**src/rtl/counter_half_down.sv**
```systemverilog
// Down-counter / countdown timer built on a half-subtractor borrow chain.
// Flags terminal count (done) and wrap below zero (underflow); optional auto-reload.
module counter_half_down #(
   parameter int WIDTH       = 8,
   parameter bit AUTO_RELOAD = 1'b0
) (
   input  logic             clk,
   input  logic             rst,
   input  logic             en,
   input  logic             load,
   input  logic [WIDTH-1:0] loadval,
   output logic [WIDTH-1:0] count,
   output logic             zero,
   output logic             busy,
   output logic             done,
   output logic             underflow
);

   typedef enum logic {
      IDLE = 1'b0,
      RUN  = 1'b1
   } state_t;

   state_t           state, state_next;
   logic [WIDTH-1:0] reload_reg, reload_next;
   logic [WIDTH-1:0] count_next;
   logic [WIDTH-1:0] diff;
   logic [WIDTH:0]   borrow;
   logic             done_next, underflow_next;
   logic             terminal;

   // Ripple borrow: en enters at bit 0, borrow[WIDTH] is the wrap below zero.
   always_comb begin
      // NOTE: every signal gets a default before any branch, so no latch can be inferred.
      diff      = '0;
      borrow    = '0;
      borrow[0] = en;
      for (int i = 0; i < WIDTH; i++) begin
         diff[i]       = count[i] ^ borrow[i];
         borrow[i + 1] = ~count[i] & borrow[i];
      end
   end

   assign terminal = (state == RUN) && en && (count == WIDTH'(1));

   always_comb begin
      state_next     = state;
      count_next     = count;
      reload_next    = reload_reg;
      done_next      = 1'b0;
      underflow_next = 1'b0;
      if (load) begin
         count_next  = loadval;
         reload_next = loadval;
         state_next  = (loadval != '0) ? RUN : IDLE;
      end else if (en) begin
         count_next     = diff;
         underflow_next = borrow[WIDTH];
         if (terminal) begin
            done_next = 1'b1;
            if (AUTO_RELOAD) begin
               count_next = reload_reg;
            end else begin
               state_next = IDLE;
            end
         end
      end
   end

   always_ff @(posedge clk or posedge rst) begin
      if (rst) begin
         state      <= IDLE;
         count      <= '0;
         reload_reg <= '0;
         done       <= 1'b0;
         underflow  <= 1'b0;
      end else begin
         // NOTE: non-blocking so all registers update together from pre-edge values.
         state      <= state_next;
         count      <= count_next;
         reload_reg <= reload_next;
         done       <= done_next;
         underflow  <= underflow_next;
      end
   end

   assign busy = (state == RUN);
   assign zero = (count == '0);

endmodule
```
**config.mk**
```make
export PLATFORM = ihp-sg13g2
export DESIGN_NAME = counter_half_down
export DESIGN_NICKNAME = d
export VERILOG_FILES = /design/src/rtl/counter_half_down.sv
export SDC_FILE = /design/constraint.sdc
export NUM_CORES = 1
export LEC_CHECK = 0
export BUFFER_PORTS_ARGS = -buffer_cell sg13g2_buf_2
export CAP_MARGIN = 30
export CORE_AREA = 20 20 83 86
export CTS_BUF_LIST = sg13g2_buf_2 sg13g2_buf_4 sg13g2_buf_8
export CTS_CLUSTER_SIZE = 5
export DETAILED_ROUTE_END_ITERATION = 10
export DIE_AREA = 0 0 103 106
export GPL_ROUTABILITY_DRIVEN = 0
export PLACE_DENSITY = 0.46
export SLEW_MARGIN = 5
export SYNTH_ARGS = -nofsm -noshare
export SYNTH_HDL_FRONTEND = slang
export SYNTH_SLANG_ARGS = --single-unit
```
**constraint.sdc**
```tcl
create_clock -name clk -period 1.2 [get_ports clk]
set_input_delay 0 -clock clk [delete_from_list [all_inputs] [get_ports clk]]
set_output_delay 0 -clock clk [all_outputs]
set_load 0.1 [all_outputs]
```
# Yosys cells after proc, flatten, opt, wreduce, memory -nomap -nowiden
# Index checks and enable logic that the tools add are counted.
# op_classes
n_addsub,0
multipliers,0
n_shift,0
n_mux,11
order_cmp,0
n_bitwise,24
n_eq_ne,1
n_reduce_logical,7
div_mod_pow,0
# op_table
op,count
2-to-1 mux 8 bit,2
2-to-1 mux 1 bit,9
bitwise AND 1 bit,8
equality test 8 x 1 -> 1 bit (second input constant),1
zero test 8 bit,1
inverter 1 bit,8
nonzero test 8 bit,1
XOR 1 bit,8
nonzero test 2 bit,2
logical AND 1 bit,2
AND reduction 2 bit,1
# totals
latch_bits,0
input_bits,12
register_bits,11
mem_bits_ro,0
mem_count,0
elab_cells,47
out_inout_bits,12
mem_bits_rw,0

# Depth between registers and ports, before layout
# Gate-level depths: netlist of the first run.
# logic_depth
word_depth,11
ltp_mapped,4
depth_no_buf,4

# Least setup slack after synthesis of the first run
# OpenSTA, ideal clock, no wires.
# synth_timing
kind,register -> output
start,register count[3]
end,output zero
arrival_ns,1.445
path_stages_with_launch,4
path_slack_ns,-0.245
n_path_buf,0
required_time_ns,1.200
path_cell_list,dfrbpq_1 -> nor4_2 -> nand3b_1 -> nor2_1
# synth_between
elab_chain_cells,1
# synth_lines
item,line_no,rtl
start: declaration,12,"output logic [WIDTH-1:0] count,"
start signal: assignment,80,count <= count_next;
zero test 8 bit,88,assign zero = (count == '0);
end: declaration,13,"output logic zero,"
# Every way passes these cells.

# Worst setup path in the final report of the first run
# Ends and elaborated chain as after synthesis.

==> flow_summary_export.csv, run 1 <==
group,metric,value,unit
clock_tree,cts_buffers,3,
global_route,track_usage,3.04,%
synth,syn_area,1050,µm²
worst_hold_path,hold-path-endpoint,"underflow",
floorplanning,row_count,16,
clock_tree,cts_resized,0,
clock_tree,postCtsHoldBufs,3,
critical_path,r2r-end,"done",
clock_tree,cts_root_buffer,"buf_2",
critical_path,path_buf_inv,1,
power,ir_worst_vdd,3260,µV
power,leakagePower,153,nW
critical_path,cp.depth,4,
critical_path,reg2reg_from,"count[3]",
synth,seq_area_frac_synth,51.1,%
clock_tree,cts.path.max_buffers,2,
critical_path,path_max_fanout,5,
synth,yosys-top-cells-area,"dfrbpq_1 51%, o21ai_1 4.3%, nand2_1 4.1%",
timing,fmax,943,MHz
synth,synth_top_area_share,51.1,%
drt,drtIter0Drc,18,
synth,synth_nets,73,
critical_path,critPathSlowestCell,"dfrbpq_1",
clock_tree,postCtsSetupBuffers,0,
global_route,grt_pass1_vias,539,
synth,ys_types,23,
clock_tree,clock_sinks,11,
power,switching_share,29.2,%
global_route,grt_overflow,0,
clock_tree,cts_tree,"built",
critical_path,cp_top_family,"simple AND/OR/NAND/NOR gates",
timing,final.setup.tns,0,ns
final_layout,layout.nets,107,
synth,muxShareOfSynthArea,1.72,%
critical_path,slowest_delay,0.24,ns
drt,vias,503,
timing,maxSlewViolCount,0,
timing,worst_slew_pin_slew,0.217,ns
critical_path,r2r_cells,4,
final_layout,multiInputGateArea,481,µm²
critical_path,critical_path_class,"register to primary output",
run_status,status,"completed",
worst_hold_path,worstHoldStart,"load",
final_layout,seqCellArea,539,µm²
global_route,grt_antenna_before_repair,0,
clock_tree,htreeDepth,1,
drt,post_drt_wl_per_cell,24.0,µm
timing,hold_viol_final,0,
worst_hold_path,hp-class,"primary input to register",
final_layout,syn_to_final_growth,31.5,%
synth,syn_area_per_cell,17.3,µm²
final_layout,antenna_cells,0,
global_route,grt_pass1_wl,3.51,mm
timing,finalCritPeriodShare,88.4,%
flow_run,maxCapViolations,0,
synth,ys.flop_type,"dfrbpq_1",
global_route,grt_max_degree,9,
synth,synthXorXnorAreaFrac,6.88,%
floorplanning,core,3770,µm²
drt,wl_metal4,0,µm
synth,ys_seq_elements,11,
timing,drv_fanout,0,
drt,ant_nets,0,
drt,drtPass1Iterations,3,
synth,synthCells,61,
floorplanning,tap_cells,0,
placement,io_buffers,23,
timing,max_slew_margin,91.4,%
timing,setup_viol,0,
drt,wl_metal2,1.22,mm
placement,hpwl,1.86,mm
synth,synth_top_area_cell,"dfrbpq_1",
power,p_seq_share,60.5,%
floorplanning,die_x,103,µm
timing,skew,0.00463,ns
synth,synth_common_cells,"11 x dfrbpq_1, 6 x nand2_1, 5 x o21ai_1, 4 x a21oi_1, 4 x inv_1",
critical_path,crit_path_start_kind,"register",
floorplanning,start_util,27.9,%
power,p_clk_share,14.4,%
critical_path,crit_chain,"nor4_2, nand3b_1, nor2_2, buf_2",
synth,synth_most_common_cell,"dfrbpq_1",
clock_tree,cts.clk_slew.worst_paths,0.07,ns
worst_hold_path,hold_depth,2,
synth,synth-compound-area-share,10.2,%
power,power_switching,0.263,mW
clock_tree,clock_latency,0.16,ns
synth,synth_comb_area_leader,"simple AND/OR/NAND/NOR gates",
power,powerDensity,650,nW/µm²
critical_path,worstSetupEndpointType,"primary output",
synth,synth-simple-area-share,26.5,%
drt,routed_wirelength,2.26,mm
final_layout,fillCellCount,261,
power,p_int,0.638,mW
final_layout,drive_gt1_share,34.0,%
drt,metal3_length,1.04,mm
timing,period_minus_slack,1.06,ns
drt,vias_per_cell,5.35,
timing,rsz0062_at_grt,"no",
power,p_total,0.901,mW
floorplanning,ioPinCount,24,
critical_path,critPathRequiredTime,1.20,ns
critical_path,arrival,1.06,ns
power,comb_power_share,25.1,%
floorplanning,dieArea,10900,µm²
floorplanning,die-height,106,µm
drt,drc_errors,0,
critical_path,r2r_slack,0.25,ns
synth,ys_warn_count,1,
[power groups by stage]
| stage | Combinational (mW) | Clock (mW) | Sequential (mW) |
|---|---|---|---|
| floorplan | 0.0619 | 0 | 0.655 |
| global placement | 0.220 | 0 | 0.554 |
| detailed placement | 0.218 | 0 | 0.554 |
| CTS | 0.225 | 0.138 | 0.545 |
| global route | 0.239 | 0.152 | 0.547 |
| finish | 0.226 | 0.130 | 0.545 |
[state kept, by name, summed over array words and instances (netlist names)]
| signal | count |
|---|---|
| busy | 1 |
| count | 8 |
| underflow | 1 |
| done | 1 |
[kinds of logic (layout without fill, tap and decap cells)]
kind of cell / count (synthesis) / after routing
flip-flops: 11 / 11
multiplexers: 1 / 1
AND/OR/NAND/NOR: 27 / 27
XOR/XNOR: 5 / 5
buffers and inverters: 6 / 39
AO/OA/AOI/OAI: 11 / 11
[final cells by class]
class,count,area share (%)
Sequential cell,11,38.9
Multi-Input combinational cell,44,34.7
Timing Repair Buffer,31,22.5
Clock buffer,3,1.96
Inverter,4,1.57
Clock inverter,1,0.393
[cells in the final DEF (no fill, tap or decap)]
| cell type | netlist | routed |
|---|---|---|
| and2_1 | 1 | 1 |
| nand2_1 | 6 | 6 |
| nor4_2 | 2 | 2 |
| nor3_2 | 1 | 1 |
| nor3_1 | 3 | 3 |
| nand2b_1 | 2 | 2 |
| nor2b_2 | 1 | 1 |
| a21o_1 | 2 | 2 |
| xor2_1 | 2 | 2 |
| nand3_1 | 2 | 2 |
| buf_1 | 1 | 3 |
| buf_2 | 1 | 26 |
| mux2_1 | 1 | 1 |
| inv_1 | 4 | 5 |
| nor4_1 | 2 | 2 |
| nor2_2 | 1 | 2 |
| o21ai_1 | 5 | 5 |
| dfrbpq_1 | 11 | 11 |
| nor2_1 | 3 | 2 |
| nand4_1 | 1 | 1 |
| a21oi_1 | 4 | 4 |
| dlygate4sd3_1 | 0 | 5 |
| xnor2_1 | 3 | 3 |
| nand3b_1 | 2 | 2 |
[metal layers]
| layer | track usage [%] | up-vias | share of wire, % |
|---|---|---|---|
| Metal1 | - | 286 | - |
| Metal2 | 7.40 | 217 | 54 |
| Metal3 | 5.10 | 0 | 46 |
| Metal4 | 0 | 0 | 0 |
| Metal5 | 0 | - | 0 |
[worst max-delay path by stage]
stage,start,endpoint,slack [ns]
2_1_floorplan,count[3],zero,0.02
3_3_place_gp,count[0],count[4],0.28
3_5_place_dp,count[3],done,0.26
4_1_cts,count[3],zero,0.1
5_1_grt,count[3],zero,0.02
6_report,count[3],zero,0.14
[through the flow]
stage	hold WS (ns)	area [µm²]	instances	utilization, %	setup WS [ns]
detailed placement	0.179	1270	85	33.7	0.264
finish	0.0186	1390	94	36.7	0.139
CTS	0.000194	1350	92	35.9	0.0989
floorplan	0.0994	1060	61	-	0.0158
global route	0.00645	1390	94	36.7	0.0249
global placement	0.181	1270	85	33.7	0.279
Note: power is estimated with default switching activity, not from simulation.
==> run 2, diff against run 1 <==
BUFFER_PORTS_ARGS = -buffer_cell sg13g2_buf_4   (was -buffer_cell sg13g2_buf_2)
PLACE_DENSITY = 0.48   (was 0.46)
clock period = 0.9 ns   (was 1.2 ns; I/O delays follow)
==> flow_summary_export.csv, run 2 (same netlist as run 1, synthesis figures left out) <==
group,metric,value,unit
timing,fmax,1110,MHz
global_route,grt_overflow,0,
timing,finalCritPeriodShare,99.8,%
power,p_total,1.28,mW
placement,dp_cells,93,
timing,hold_viol_final,0,
critical_path,path_max_fanout,2,
final_layout,final_cell_mix,"22 x buf_4, 14 x buf_1, 7 x dfrbpq_2, 6 x nand2_1, 6 x buf_2",
final_layout,final_area,1640,µm²
final_layout,syn_to_final_growth,55.9,%
drt,drtIter0Drc,22,
final_layout,largest-register,"count",
flow_run,maxCapViolations,0,
floorplanning,dieArea,10900,µm²
floorplanning,die-height,106,µm
final_layout,antenna_cells,0,
drt,drc_errors,0,
clock_tree,cts.clk_slew.worst_paths,0.07,ns
placement,dpl-instance-area,1470,µm²
drt,post_drt_wl_per_cell,23.2,µm
critical_path,slowest_delay,0.20,ns
timing,worst_slew_pin_slew,0.149,ns
global_route,grt_pass1_vias,621,
critical_path,critPathSlowestCell,"dfrbpq_2",
critical_path,crit_chain,"nor4_2, nand3b_1, buf_2, nor3_2, and2_1",
critical_path,worstSetupEndpointType,"register",
critical_path,crit_path_start_kind,"register",
floorplanning,start_util,27.9,%
timing,maxSlewViolCount,0,
timing,drv_fanout,0,
timing,rsz0062_at_grt,"yes",
drt,ant_nets,0,
drt,vias_per_cell,5.29,
critical_path,critPathRequiredTime,0.96,ns
clock_tree,cts_root_buffer,"buf_2",
clock_tree,clock_latency,0.17,ns
timing,hold_ws,0.0165,ns
timing,max_slew_margin,94.1,%
floorplanning,tap_cells,0,
final_layout,largest_reg_flops,8,
timing,period_minus_slack,0.898,ns
worst_hold_path,hp-class,"primary input to register",
global_route,grt_max_degree,9,
power,powerDensity,779,nW/µm²
run_status,status,"completed",
global_route,track_usage,3.43,%
final_layout,mostFrequentLayoutCell,"buf_4",
power,leakagePower,144,nW
drt,routed_wirelength,2.48,mm
floorplanning,row_count,16,
clock_tree,cts_tree,"built",
timing,setup_viol,0,
clock_tree,clock_sinks,11,
final_layout,finish.utilization,43.6,%
global_route,grt_antenna_before_repair,0,
drt,vias,566,
global_route,grt_pass1_wl,3.91,mm
timing,skew,0.00195,ns
placement,io_buffers,23,
power,ir_worst_vdd,8360,µV
floorplanning,die_x,103,µm
critical_path,critical_path_class,"register to register",
critical_path,arrival,0.96,ns
floorplanning,core,3770,µm²
floorplanning,ioPinCount,24,
final_layout,layout.nets,120,
placement,hpwl,2.06,mm
final_layout,drive_gt1_share,42.1,%
clock_tree,htreeDepth,1,
final_layout,stdcell_count,107,
drt,drtPass1Iterations,4,
clock_tree,cts.path.max_buffers,2,
clock_tree,cts_buffers,3,
run 2: cell count changes in the layout (fill, tap and decap cells not counted):
cell | before | now
buf_8 | 0 | 1
dfrbpq_2 | 0 | 7
nor4_1 | 2 | 1
nand2b_1 | 2 | 1
dfrbpq_1 | 11 | 4
nor2_2 | 2 | 3
dlygate4sd3_1 | 5 | 4
buf_2 | 26 | 6
buf_1 | 3 | 14
nor2_1 | 2 | 1
nor4_2 | 2 | 3
buf_4 | 0 | 22
nand2b_2 | 0 | 1
run 2: critical path, delay by kind of cell (launching register included):
family | cells | cell delay [ns]
buffers and inverters | 1 | 0.12
DFF | 1 | 0.20
and+or+nand+nor | 4 | 0.48
run 2: what timing repair did:
| item | in CTS | in global routing |
|---|---|---|
| pin swaps | 3 | 8 |
| hold endpoints to repair | 4 | 0 |
| setup buffers | 4 | 2 |
| endpoints found under the setup margin | 1 | 8 |
| gates resized for setup | 2 | 4 |
| hold buffers | 4 | 0 |
run 2: power breakdown:
group / switching, mW / internal [mW]
combinational: 0.246 / 0.138
sequential: 0.0183 / 0.702
clock: 0.105 / 0.0701
total: 0.370 / 0.911
run 2: final timing paths:
check | start | endpoint | slack (ns) | cells after the start
worst max-delay path | count[6] | done | 0.002 | 5
worst min-delay path | loadval[3] | count[3] | 0.02 | 3
worst max register to register | count[6] | done | 0.002 | 5
worst min register to register | busy | done | 0.30 | 1
max in group asynchronous | rst | count[3] | 0.60 | 3
min in group asynchronous | rst | count[0] | 0.09 | 2
run 2: area by class of cell:
class / count / area, µm²
Clock buffer: 3 / 27.2
Clock inverter: 1 / 5.44
Fill cell: 241 / 2130
Inverter: 4 / 21.8
Multi-Input combinational cell: 44 / 501
Sequential cell: 11 / 552
Timing Repair Buffer: 44 / 537
run 2: stage by stage:
step | setup TNS [ns] | setup slack, ns
floorplan | -0.358 | -0.134
global placement | 0 | 0.0436
detailed placement | 0 | 0.0391
CTS | -0.00217 | -0.00217
global route | -0.290 | -0.0731
finish | 0 | 0.00177
run 2: metal layers:
metal	vias to the layer above	wire length [µm]	global-route usage [%]
Metal3	4	1120	5.60
Metal1	312	-	-
Metal2	250	1340	8.55
Metal5	-	0	0
Metal4	0	18	0
